<file path="config.mk">
export PLATFORM = asap7
export DESIGN_NAME = xadc_drp_seq
export DESIGN_NICKNAME = d
export VERILOG_FILES = /design/src/rtl/xadc_drp_seq.sv
export SDC_FILE = /design/constraint.sdc
export NUM_CORES = 1
export LEC_CHECK = 0
export CELL_PAD_IN_SITES_DETAIL_PLACEMENT = 1
export CELL_PAD_IN_SITES_GLOBAL_PLACEMENT = 1
export CORE_MARGIN = 2
export CORE_UTILIZATION = 30
export CORNER = BC
export CTS_CLUSTER_DIAMETER = 10
export DETAILED_ROUTE_END_ITERATION = 6
export DONT_BUFFER_PORTS = 1
export PLACE_DENSITY_LB_ADDON = 0.1
export SYNTH_ARGS = -nofsm -noshare
export SYNTH_HDL_FRONTEND = slang
export SYNTH_SLANG_ARGS = --single-unit
export TNS_END_PERCENT = 50
</file>
<file path="constraint.sdc">
# times in ps, capacitances in fF
create_clock -name DCLK -period 150 [get_ports DCLK]
set_clock_uncertainty 5 [all_clocks]
set_input_delay 15 -clock DCLK [delete_from_list [all_inputs] [get_ports DCLK]]
set_output_delay 15 -clock DCLK [all_outputs]
set_load 1 [all_outputs]
</file>
<file path="src/rtl/xadc_drp_seq.sv">
// xadc_drp_seq: on each XADC end-of-sequence, reads two DRP status words and publishes them together.
// Optional macro XADC_DRP_TIMEOUT_EN: abort a read whose DRDY does not return within TIMEOUT_CYC cycles.
module xadc_drp_seq #(
    parameter logic [6:0] ADDR_A      = 7'h10,
    parameter logic [6:0] ADDR_B      = 7'h12,
    parameter int         TIMEOUT_CYC = 64
) (
    input  logic        DCLK,
    input  logic        RESET,
    input  logic        EOS,
    input  logic [15:0] DO,
    input  logic        DRDY,
    output logic        DEN,
    output logic        DWE,
    output logic [6:0]  DADDR,
    output logic [15:0] DI,
    output logic [15:0] MEASURED_AUX_A,
    output logic [15:0] MEASURED_AUX_B,
    output logic        DATA_VALID,
    output logic        BUSY,
    output logic        OVERRUN
);
    typedef enum logic [2:0] {IDLE, REQ_A, WAIT_A, REQ_B, WAIT_B, COMMIT} state_t;

    state_t      state_q, state_d;
    logic        den_q, den_d;
    logic [6:0]  daddr_q, daddr_d;
    logic [15:0] shadow_a_q, shadow_a_d;
    logic [15:0] shadow_b_q, shadow_b_d;
    logic [15:0] meas_a_q, meas_a_d;
    logic [15:0] meas_b_q, meas_b_d;
    logic        dv_q, dv_d;
    logic        busy_q, busy_d;
    logic        ovr_q, ovr_d;
    logic        pend_q, pend_d;
    logic        busy;
    logic        timeout;

    if (TIMEOUT_CYC < 1) begin : g_bad_timeout
        $error("TIMEOUT_CYC must be at least 1");
    end

`ifdef XADC_DRP_TIMEOUT_EN
    localparam int CW = $clog2(TIMEOUT_CYC + 1);
    logic [CW-1:0] cnt_q, cnt_d;
    logic          waiting;

    // Count consecutive WAIT_* cycles without DRDY; the count restarts on every exit.
    always_comb begin
        waiting = (state_q == WAIT_A) || (state_q == WAIT_B);
        timeout = waiting && !DRDY && (cnt_q == CW'(TIMEOUT_CYC - 1));
        cnt_d   = (waiting && !DRDY && !timeout) ? cnt_q + 1'b1 : '0;
    end

    // Timeout counter register.
    always_ff @(posedge DCLK or posedge RESET) begin
        if (RESET) cnt_q <= '0;
        else       cnt_q <= cnt_d;
    end
`else
    assign timeout = 1'b0;
`endif

    // Sequencer next state, shadow capture, commit and request bookkeeping.
    always_comb begin
        busy       = state_q != IDLE;
        state_d    = state_q;
        shadow_a_d = shadow_a_q;
        shadow_b_d = shadow_b_q;
        meas_a_d   = meas_a_q;
        meas_b_d   = meas_b_q;
        dv_d       = 1'b0;
        case (state_q)
            IDLE:    state_d = (EOS || pend_q) ? REQ_A : IDLE;
            REQ_A:   state_d = WAIT_A;
            WAIT_A: begin
                if (DRDY) begin
                    shadow_a_d = DO;
                    state_d    = REQ_B;
                end else if (timeout) begin
                    state_d = IDLE;
                end
            end
            REQ_B:   state_d = WAIT_B;
            WAIT_B: begin
                if (DRDY) begin
                    shadow_b_d = DO;
                    state_d    = COMMIT;
                end else if (timeout) begin
                    state_d = IDLE;
                end
            end
            COMMIT: begin
                meas_a_d = shadow_a_q;
                meas_b_d = shadow_b_q;
                dv_d     = 1'b1;
                state_d  = IDLE;
            end
            default: state_d = IDLE;
        endcase
        // A pending request is always consumed when IDLE is left; an EOS arriving then re-arms it.
        pend_d  = (pend_q && busy) || (EOS && (busy || pend_q));
        ovr_d   = ovr_q || (EOS && busy && pend_q);
        den_d   = (state_d == REQ_A) || (state_d == REQ_B);
        daddr_d = (state_d == REQ_A) ? ADDR_A : (state_d == REQ_B) ? ADDR_B : daddr_q;
        busy_d  = state_d != IDLE;
    end

    // All sequencer state and registered outputs.
    always_ff @(posedge DCLK or posedge RESET) begin
        if (RESET) begin
            state_q    <= IDLE;
            den_q      <= 1'b0;
            daddr_q    <= 7'h00;
            shadow_a_q <= 16'h0000;
            shadow_b_q <= 16'h0000;
            meas_a_q   <= 16'h0000;
            meas_b_q   <= 16'h0000;
            dv_q       <= 1'b0;
            busy_q     <= 1'b0;
            ovr_q      <= 1'b0;
            pend_q     <= 1'b0;
        end else begin
            state_q    <= state_d;
            den_q      <= den_d;
            daddr_q    <= daddr_d;
            shadow_a_q <= shadow_a_d;
            shadow_b_q <= shadow_b_d;
            meas_a_q   <= meas_a_d;
            meas_b_q   <= meas_b_d;
            dv_q       <= dv_d;
            busy_q     <= busy_d;
            ovr_q      <= ovr_d;
            pend_q     <= pend_d;
        end
    end

    assign DEN            = den_q;
    assign DWE            = 1'b0;
    assign DADDR          = daddr_q;
    assign DI             = 16'h0000;
    assign MEASURED_AUX_A = meas_a_q;
    assign MEASURED_AUX_B = meas_b_q;
    assign DATA_VALID     = dv_q;
    assign BUSY           = busy_q;
    assign OVERRUN        = ovr_q;
endmodule
</file>
==> impl_metrics.py, run 1 <==
metrics = {
    "floorplan": {
        "die_height_um": 17.2,
        "die_w_um": 17.2,
        "coreArea_um2": 170,
        "num_rows": 48,
        "initial_core_util_pct": 30.7,
        "ios": 80,
        "dieArea_um2": 295,
    },
    "cts": {
        "clockRootBuffer": "BUFx4",
        "clock-sinks": 74,
        "cts-buffers-inserted": 9,
        "cts_tree": "done",
        "clkTransAtPathRegs_ps": 16,
        "cts_htree_levels": 3,
        "clkLatencyLatePin_ps": 47,
        "clockBufferDepth": 2,
    },
    "job": {
        "cap_violations": 0,
    },
    "yosys": {
        "synth_xor_area_share_pct": 0.307,
        "async_flop_share_pct": 100,
        "synth_compound_area_share_pct": 15.5,
        "synth_comb_area_leader": "compound AO/OA/AOI/OAI gates",
        "yosys-top-cells-area": "DFFASRHQNx1 (54%), AOI21x1 (11%), INVx1 (6.4%)",
        "yosysTopAreaCellShare_pct": 53.8,
        "ys.flop_type": "DFFASRHQNx1",
        "ys_seq_area_share_pct": 53.8,
        "ys_ff_latch": 74,
        "synth_top_cell_by_area": "DFFASRHQNx1",
        "synthAdderAreaFrac_pct": 0.252,
        "synth_warnings": 1,
        "avgSynthCellArea_um2": 0.148,
        "syn_area_um2": 52.2,
        "yosys.area_share.simple_pct": 15.0,
        "syn_inst": 352,
        "synthDistinctLibCells": 29,
    },
    "sta": {
        "fin_ws_ps": -8.94,
        "setup_violations": 62,
        "tightest_slew_ps": 107,
        "slew-limit-headroom_pct": 66.7,
        "final.period_utilization_pct": 106,
        "hold_violations": 0,
        "period_minus_slack_ps": 159,
        "timing.fmax_mhz": 6290,
        "slew_violations": 0,
        "grt_setup_unrepaired": "true",
    },
    "final_layout": {
        "fin_nets": 505,
        "drive_gt1_share_pct": 25.4,
        "finish.utilization_pct": 37.5,
        "final_area_um2": 63.8,
        "diodes": 0,
        "fillers": 1020,
        "area_growth_pct": 22.3,
    },
    "pwr": {
        "power-per-cell-area_mw_per_mm2": 53600,
        "peakVddDrop_v": 0.00947,
        "p_leak_nw": 28.6,
    },
    "detailed_routing": {
        "wl_per_cell_um": 2.23,
        "postRouteAntennaNets": 0,
        "drt-total-wl_mm": 1.30,
        "avgViaCountPerCell": 6.16,
        "dr.pass1.iters": 2,
        "vias": 3604,
        "drtIter0Drc": 83,
        "drc": 0,
    },
    "place": {
        "port_buffers": 0,
        "gp_congestion": 0.524,
        "post-place-ws_ps": -5.25,
        "dp_hpwl_um": 904,
        "dpl_cell_area_um2": 57.7,
    },
    "global_routing": {
        "grt_pass1_wl_mm": 1.98,
        "grt_pass1_vias": 3399,
        "grt_usage_pct": 5.32,
        "grt_max_degree": 60,
        "gr-total-overflow": 0,
    },
    "worst_setup_path": {
        "worstSetupStartpointType": "flop",
        "crit_arrival_ps": 187,
        "cp_slowest_cell": "DFFASRHQNx1",
        "cp_slowest_stage_delay_ps": 52,
        "crit_top_cell": "BUFx6f",
        "critPathTopFamily": "flip-flops",
        "critPathRequiredTime_ps": 178,
        "cp.buffers_inverters": 2,
        "cp-end-kind": "flop",
        "crit_type": "flop to flop",
        "path_max_fanout": 17,
        "path_cells": "BUFx6f, OR4x1, BUFx6f, AOI21x1",
    },
    "worst_hold_path": {
        "hp-class": "input port to flop",
    },
    "outcome": {
        "status": "finished with violations",
        "violations": "negative setup slack",
    },
}
[per-layer routing]
metal / part of all wire [%] / up-vias / track usage, % / wire [um]
M5: 4.2 / 0 / 2.20 / 55
M3: 45 / 174 / 9.66 / 591
M2: 43 / 2056 / 12.0 / 559
M7: 0 / - / 0 / 0
M4: 7.5 / 50 / 2.34 / 98
M6: 0 / 0 / 0 / 0
M1: - / 1324 / - / -
[power by group]
group / total [mW] / internal (mW) / switching (mW)
Clock: 0.600 / 0.345 / 0.255
Sequential: 1.55 / 1.28 / 0.265
Combinational: 1.27 / 0.564 / 0.705
[worst paths after layout]
check	start	end	slack, ps	cells past startpoint
min reg2reg	MEASURED_AUX_B[8]	MEASURED_AUX_B[8]	34	1
min	DO[13]	shadow_b_q[13]	2	3
max reg2reg	state_q[1]	shadow_a_q[13]	-9	4
max in group asynchronous	RESET	MEASURED_AUX_B[13]	81	6
min in group asynchronous	RESET	shadow_a_q[14]	5	5
max	state_q[1]	shadow_a_q[13]	-9	4
[logic make-up after synthesis]
| group | Yosys count |
|---|---|
| buffers and inverters | 128 |
| AO/OA/AOI/OAI | 71 |
| flip-flops | 74 |
| other | 2 |
| AND/OR/NAND/NOR | 75 |
| adder cells (fa/ha/maj) | 1 |
| XOR/XNOR | 1 |
[per-stage QoR]
step                hold WS, ps  power (mW)  std cells  TNS (ps)
finish                     2.22        3.42        585      -268
global placement           18.5        2.78        517     -69.0
global route              0.362        3.56        585      -447
CTS                       -12.8        3.44        575      -224
detailed placement         18.7        2.80        517      -165
floorplan                  16.7        2.58        446      -428
[cell type report]
cell class,instances,area [um^2],share of cell area [%]
multi-input cells,148,16.2,25.5
inverters,78,3.53,5.53
repair buffers,78,6.95,10.9
tie cells,96,4.20,6.58
flip-flops and latches,74,28.1,44.0
well taps,96,2.80,4.39
clock buffers,15,2.04,3.20
[cell usage after synthesis (2+ instances only)]
| cell | instances |
|---|---|
| BUFx2 | 40 |
| INVx1 | 76 |
| AND4x1 | 32 |
| OR4x1 | 17 |
| AOI21x1 | 50 |
| OA21x2 | 16 |
| AO21x1 | 2 |
| BUFx4f | 4 |
| BUFx6f | 4 |
| OR3x1 | 2 |
| DFFASRHQNx1 | 74 |
| OR2x2 | 3 |
| AND5x1 | 16 |
[state kept, by name, summed over array words and instances (netlist names)]
name,count
MEASURED_AUX_A,16
MEASURED_AUX_B,16
shadow_a_q,16
shadow_b_q,16
state_q,3
DADDR,2
BUSY,1
DATA_VALID,1
DEN,1
OVERRUN,1
pend_q,1
[worst register-to-register path, stage delays in order (launching register included)]
cell	delay [ps]
DFFASRHQNx1	52
BUFx6f	22
OR4x1	28
BUFx6f	20
AOI21x1	18
[repair_timing]
item,4_1_cts,5_1_grt
hold endpoints to repair,113,34
gates resized for setup,8,0
pin swaps,14,13
setup buffers,2,1
setup endpoints to repair,69,70
cloned,1,0
hold buffers,40,9
[placed cells by master (no fill, tap or decap), drive strengths merged]
cell type | Yosys | layout
NAND3 | 1 | 1
AND3 | 1 | 1
AO21 | 2 | 2
OA31 | 1 | 1
BUF | 50 | 93
MAJ | 1 | 1
AND5 | 16 | 16
OA21 | 16 | 16
AND4 | 33 | 33
OR3 | 2 | 2
AND2 | 1 | 1
TIELO | 1 | 22
OR2 | 3 | 3
AOI21 | 50 | 50
OAI21 | 1 | 1
OA211 | 1 | 1
TIEHI | 1 | 74
OR4 | 17 | 17
XOR2 | 1 | 1
INV | 78 | 78
NAND2 | 1 | 1
DFFASRHQN | 74 | 74
(Power assumes the default switching activity.)
==> run 2, diff against run 1 <==
- PLACE_DENSITY: unset -> 0.66
- PLACE_DENSITY_LB_ADDON: 0.1 -> unset
- TNS_END_PERCENT: 50 -> unset
==> impl_metrics.py, run 2 (same netlist as run 1, synthesis figures left out) <==
metrics = {
    "outcome": {
        "status": "finished with violations",
        "violations": "negative setup slack",
    },
    "detailed_routing": {
        "postRouteAntennaNets": 0,
        "vias": 3626,
        "drc": 0,
        "dr.pass1.iters": 4,
        "drt-total-wl_mm": 1.25,
        "wl_per_cell_um": 2.11,
        "drtIter0Drc": 81,
        "avgViaCountPerCell": 6.10,
    },
    "floorplan": {
        "initial_core_util_pct": 30.7,
        "die_height_um": 17.2,
        "ios": 80,
        "num_rows": 48,
        "die_w_um": 17.2,
        "coreArea_um2": 170,
        "dieArea_um2": 295,
    },
    "pwr": {
        "switching_power_mw": 1.26,
        "peakVddDrop_v": 0.00951,
        "p_int_mw": 2.21,
        "power-per-cell-area_mw_per_mm2": 53400,
        "power_frac_comb_pct": 40.7,
        "p_leak_nw": 29.9,
        "p_sw_share_pct": 36.3,
        "power_mw": 3.47,
        "seq_power_share_pct": 44.6,
        "power_frac_clock_pct": 14.7,
    },
    "global_routing": {
        "grt_usage_pct": 5.06,
        "grt_max_degree": 67,
        "grt_pass1_vias": 3421,
        "gr-total-overflow": 0,
        "grt_pass1_wl_mm": 1.93,
    },
    "sta": {
        "hold_violations": 0,
        "tightest_slew_ps": 136,
        "timing.fmax_mhz": 6320,
        "period_minus_slack_ps": 158,
        "setup_violations": 70,
        "slew-limit-headroom_pct": 57.4,
        "tns_ps": -318,
        "fin_ws_ps": -8.29,
        "slew_violations": 0,
        "grt_setup_unrepaired": "true",
        "hold_ws_ps": 1.50,
        "final.period_utilization_pct": 106,
    },
    "worst_setup_path": {
        "cp-end-kind": "flop",
        "path_max_fanout": 6,
        "critPathRequiredTime_ps": 178,
        "worstSetupStartpointType": "flop",
        "crit_type": "flop to flop",
        "crit_arrival_ps": 186,
    },
    "final_layout": {
        "final_cells": 594,
        "finish.utilization_pct": 38.1,
        "fin_nets": 513,
        "fillers": 1041,
        "most-common-layout-cells": "DFFASRHQNx1 (74), TIEHIx1 (74), INVx1 (73), AOI21x1 (50), BUFx2 (48)",
        "area_growth_pct": 24.3,
        "final_area_um2": 64.9,
        "drive_gt1_share_pct": 27.1,
        "diodes": 0,
    },
    "cts": {
        "clockBufferDepth": 2,
        "cts_tree": "done",
        "clkTransAtPathRegs_ps": 17,
        "clkLatencyLatePin_ps": 47,
        "cts_htree_levels": 3,
        "cts-buffers-inserted": 9,
        "clockRootBuffer": "BUFx4",
        "clock-sinks": 74,
    },
    "place": {
        "post-place-ws_ps": -8.57,
        "port_buffers": 0,
        "dpl_cell_area_um2": 57.7,
        "place_inst": 517,
        "dp_hpwl_um": 894,
        "gp_congestion": 0.551,
    },
    "job": {
        "cap_violations": 0,
    },
    "worst_hold_path": {
        "hp-class": "input port to asynchronous set/reset pin",
    },
}
[run 2: power groups by stage]
stage / Clock, mW / Combinational (mW) / Sequential [mW]
4_1_cts: 0.517 / 1.40 / 1.55
6_report: 0.508 / 1.41 / 1.55
2_1_floorplan: 0 / 1.03 / 1.55
5_1_grt: 0.538 / 1.50 / 1.57
3_3_place_gp: 0 / 1.20 / 1.57
3_5_place_dp: 0 / 1.22 / 1.58
[run 2: path summary, 6_finish.rpt]
| path | depth (start not counted) | startpoint | slack, ps | endpoint |
|---|---|---|---|---|
| worst max-delay path | 5 | state_q[1] | -8 | MEASURED_AUX_A[1] |
| worst min-delay path | 5 | RESET | 1 | MEASURED_AUX_A[14] |
| worst max register to register | 5 | state_q[1] | -8 | MEASURED_AUX_A[1] |
| worst min register to register | 1 | MEASURED_AUX_B[11] | 34 | MEASURED_AUX_B[11] |
| max in group asynchronous | 6 | RESET | 88 | MEASURED_AUX_A[0] |
| min in group DCLK | 4 | DO[9] | 2 | shadow_a_q[9] |
[run 2: what timing repair did]
| action | CTS | global route |
|---|---|---|
| endpoints found under the hold margin | 113 | 4 |
| pin swaps | 19 | 3 |
| setup buffers | 8 | 4 |
| gates cloned | 3 | 2 |
| hold buffers | 41 | 4 |
| setup endpoints to repair | 71 | 71 |
| gates resized for setup | 19 | 5 |
[run 2: cell type report]
class / instances / area [um^2] / share of cell area (%)
tie: 96 / 4.20 / 6.47
timing repair buffer: 86 / 8.06 / 12.4
inverter: 78 / 3.56 / 5.49
multi-input combinational: 148 / 16.4 / 25.3
clock inverter: 1 / 0.0875 / 0.135
tap: 96 / 2.80 / 4.32
clock buffer: 15 / 1.66 / 2.56
sequential: 74 / 28.1 / 43.3
[run 2: routing by layer]
| layer | GRT usage (%) | routed length (um) |
|---|---|---|
| M3 | 9.56 | 587 |
| M5 | 1.34 | 32 |
| M6 | 0 | 0 |
| M4 | 2.59 | 134 |
| M7 | 0 | 0 |
| M2 | 11.3 | 498 |
[run 2: critical path, cell delays in order (launching register included)]
cell	delay [ps]
DFFASRHQNx1	44
BUFx3	19
INVx2	7
OR3x2	34
BUFx3	24
AOI21x1	10
==> run 3, diff against run 2 <==
- ABC_AREA: unset -> 1
==> impl_metrics.py, run 3 <==
metrics = {
    "yosys": {
        "synthDistinctLibCells": 20,
        "synth_warnings": 1,
        "synth_most_common_cell": "DFFASRHQNx1",
        "netlist_top_cells_count": "DFFASRHQNx1 (74), OAI21x1 (65), INVx1 (60)",
        "async_flop_share_pct": 100,
        "yosys-top-cells-area": "DFFASRHQNx1 (56%), OAI21x1 (15%), NAND2x1 (6.3%)",
        "syn_inst": 325,
        "syn_area_um2": 50.0,
        "yosysTopAreaCellShare_pct": 56.1,
        "ys.flop_type": "DFFASRHQNx1",
        "avgSynthCellArea_um2": 0.154,
        "ys_seq_area_share_pct": 56.1,
        "synth_top_cell_by_area": "DFFASRHQNx1",
        "ys_ff_latch": 74,
    },
    "final_layout": {
        "seqCellArea_um2": 28.1,
        "final_area_um2": 68.2,
        "fillers": 994,
        "multi_input_area_um2": 17.7,
        "fin_nets": 526,
        "drive_gt1_share_pct": 34.1,
        "most-common-layout-cells": "BUFx2 (76), DFFASRHQNx1 (74), TIEHIx1 (74), OAI21x1 (65), INVx1 (59)",
        "area_growth_pct": 36.6,
        "diodes": 0,
        "final_common_cell": "BUFx2",
    },
    "place": {
        "dp_hpwl_um": 815,
        "port_buffers": 0,
        "gp_congestion": 0.543,
        "dpl_cell_area_um2": 56.8,
    },
    "worst_setup_path": {
        "cp_slowest_cell": "DFFASRHQNx1",
        "worstSetupStartpointType": "flop",
        "cp_slowest_stage_delay_ps": 51,
        "path_max_fanout": 8,
        "crit_type": "flop to flop",
        "path_cells": "BUFx3, INVx3, NOR2x2, BUFx6f, AO21x1, OAI21x1",
        "regToRegStartpoint": "state_q[2]",
        "critPathTopFamily": "flip-flops",
        "crit_arrival_ps": 185,
        "cp.buffers_inverters": 3,
        "crit_start": "state_q[2]",
        "cp-end-kind": "flop",
        "critPathRequiredTime_ps": 178,
    },
    "cts": {
        "clockRootBuffer": "BUFx4",
        "clock-sinks": 74,
        "clockBufferDepth": 2,
        "cts_htree_levels": 3,
        "cts_tree": "done",
        "clkTransAtPathRegs_ps": 16,
        "clkLatencyLatePin_ps": 46,
        "cts-buffers-inserted": 9,
    },
    "floorplan": {
        "die_height_um": 16.9,
        "ios": 80,
        "die_w_um": 16.9,
        "coreArea_um2": 163,
        "dieArea_um2": 286,
        "initial_core_util_pct": 30.6,
        "num_rows": 47,
    },
    "sta": {
        "fin_ws_ps": -6.99,
        "period_minus_slack_ps": 157,
        "tns_ps": -243,
        "timing.fmax_mhz": 6370,
        "final.period_utilization_pct": 105,
        "setup_violations": 63,
        "slew_violations": 0,
        "grt_setup_unrepaired": "true",
        "hold_violations": 0,
        "tightest_slew_ps": 61.7,
        "hold_ws_ps": 2.60,
        "slew-limit-headroom_pct": 80.7,
    },
    "global_routing": {
        "grt_pass1_vias": 3389,
        "grt_usage_pct": 5.07,
        "gr-total-overflow": 0,
        "grt_max_degree": 39,
        "grt_pass1_wl_mm": 1.82,
    },
    "job": {
        "cap_violations": 0,
    },
    "detailed_routing": {
        "postRouteAntennaNets": 0,
        "drtIter0Drc": 67,
        "avgViaCountPerCell": 5.52,
        "wl_per_cell_um": 1.86,
        "drc": 0,
        "vias": 3342,
        "wl_m3_um": 554,
        "maxUsedRoutingLayer": "M5",
        "m2_length_um": 400,
        "dr.pass1.iters": 4,
        "wl_m4_um": 111,
        "drt-total-wl_mm": 1.13,
    },
    "outcome": {
        "violations": "negative setup slack",
        "status": "finished with violations",
    },
    "pwr": {
        "power_mw": 3.68,
        "power-per-cell-area_mw_per_mm2": 53900,
        "peakVddDrop_v": 0.00895,
        "p_leak_nw": 33.7,
    },
    "worst_hold_path": {
        "hp-class": "input port to flop",
        "hp-start": "DRDY",
    },
}
run 3: cell count changes in the layout (fill, tap and decap cells not counted), sizes merged, moves of 26 or more:
| cell | previous run | this run |
|---|---|---|
| AND4 | 33 | 0 |
| AO21 | 2 | 34 |
| NAND2 | 1 | 40 |
| AOI21 | 50 | 0 |
| BUF | 101 | 127 |
| OAI21 | 1 | 65 |
run 3: routing by layer:
metal / vias up / GRT usage [%]
M1: 1249 / -
M2: 1867 / 9.94
M3: 169 / 10.1
M4: 57 / 2.38
M5: 0 / 2.43
M6: 0 / 0
M7: - / 0
run 3: worst min-delay path: stages:
cell     delay, ps
BUFx2           11
AND2x2          23
OAI21x1         10
NAND2x1          6
run 3: cells by family after synthesis:
kind of cell	after synthesis	synth area share (%)
AO/OA/AOI/OAI	102	21.8
buffers and inverters	98	12.1
flip-flops	74	56.1
AND/OR/NAND/NOR	48	9.40
other	2	0.175
XOR/XNOR	1	0.321
run 3: metrics by stage:
step | cells | utilization, % | setup slack, ps
2_1_floorplan | 419 | - | -16.1
3_3_place_gp | 504 | 34.8 | -4.03
3_5_place_dp | 504 | 34.8 | -4.40
4_1_cts | 605 | 41.5 | -6.46
5_1_grt | 605 | 41.8 | -11.3
6_report | 605 | 41.8 | -6.99
run 3: final timing paths:
kind                                      end  slack [ps]  depth (start not counted)
hold / removal                     state_q[0]           3                          4
setup reg to reg                shadow_a_q[4]          -7                          6
setup / recovery                shadow_a_q[4]          -7                          6
hold reg to reg             MEASURED_AUX_B[1]          31                          1
max in group asynchronous   MEASURED_AUX_A[2]         109                          5
min in group asynchronous  MEASURED_AUX_A[11]           8                          5
run 3: where the power goes:
group | switching, mW | total, mW | internal, mW
registers | 0.199 | 1.41 | 1.21
logic | 0.971 | 1.74 | 0.773
clock network | 0.250 | 0.526 | 0.276
run 3: area by class of cell:
type                    instances  share of cell area [%]
clock buffers                  15                    2.52
clock inverters                 1                   0.107
inverters                      62                    4.06
multi-input cells             151                    25.9
flip-flops and latches         74                    41.1
well taps                      94                    4.02
tie cells                      96                    6.15
repair buffers                112                    16.1
run 3: repair_timing:
action	in CTS	in global routing
endpoints found under the setup margin	63	72
pin swaps	13	14
resized for setup	43	9
setup buffers	7	0
gates cloned	5	0
hold buffers	73	0
endpoints found under the hold margin	111	0
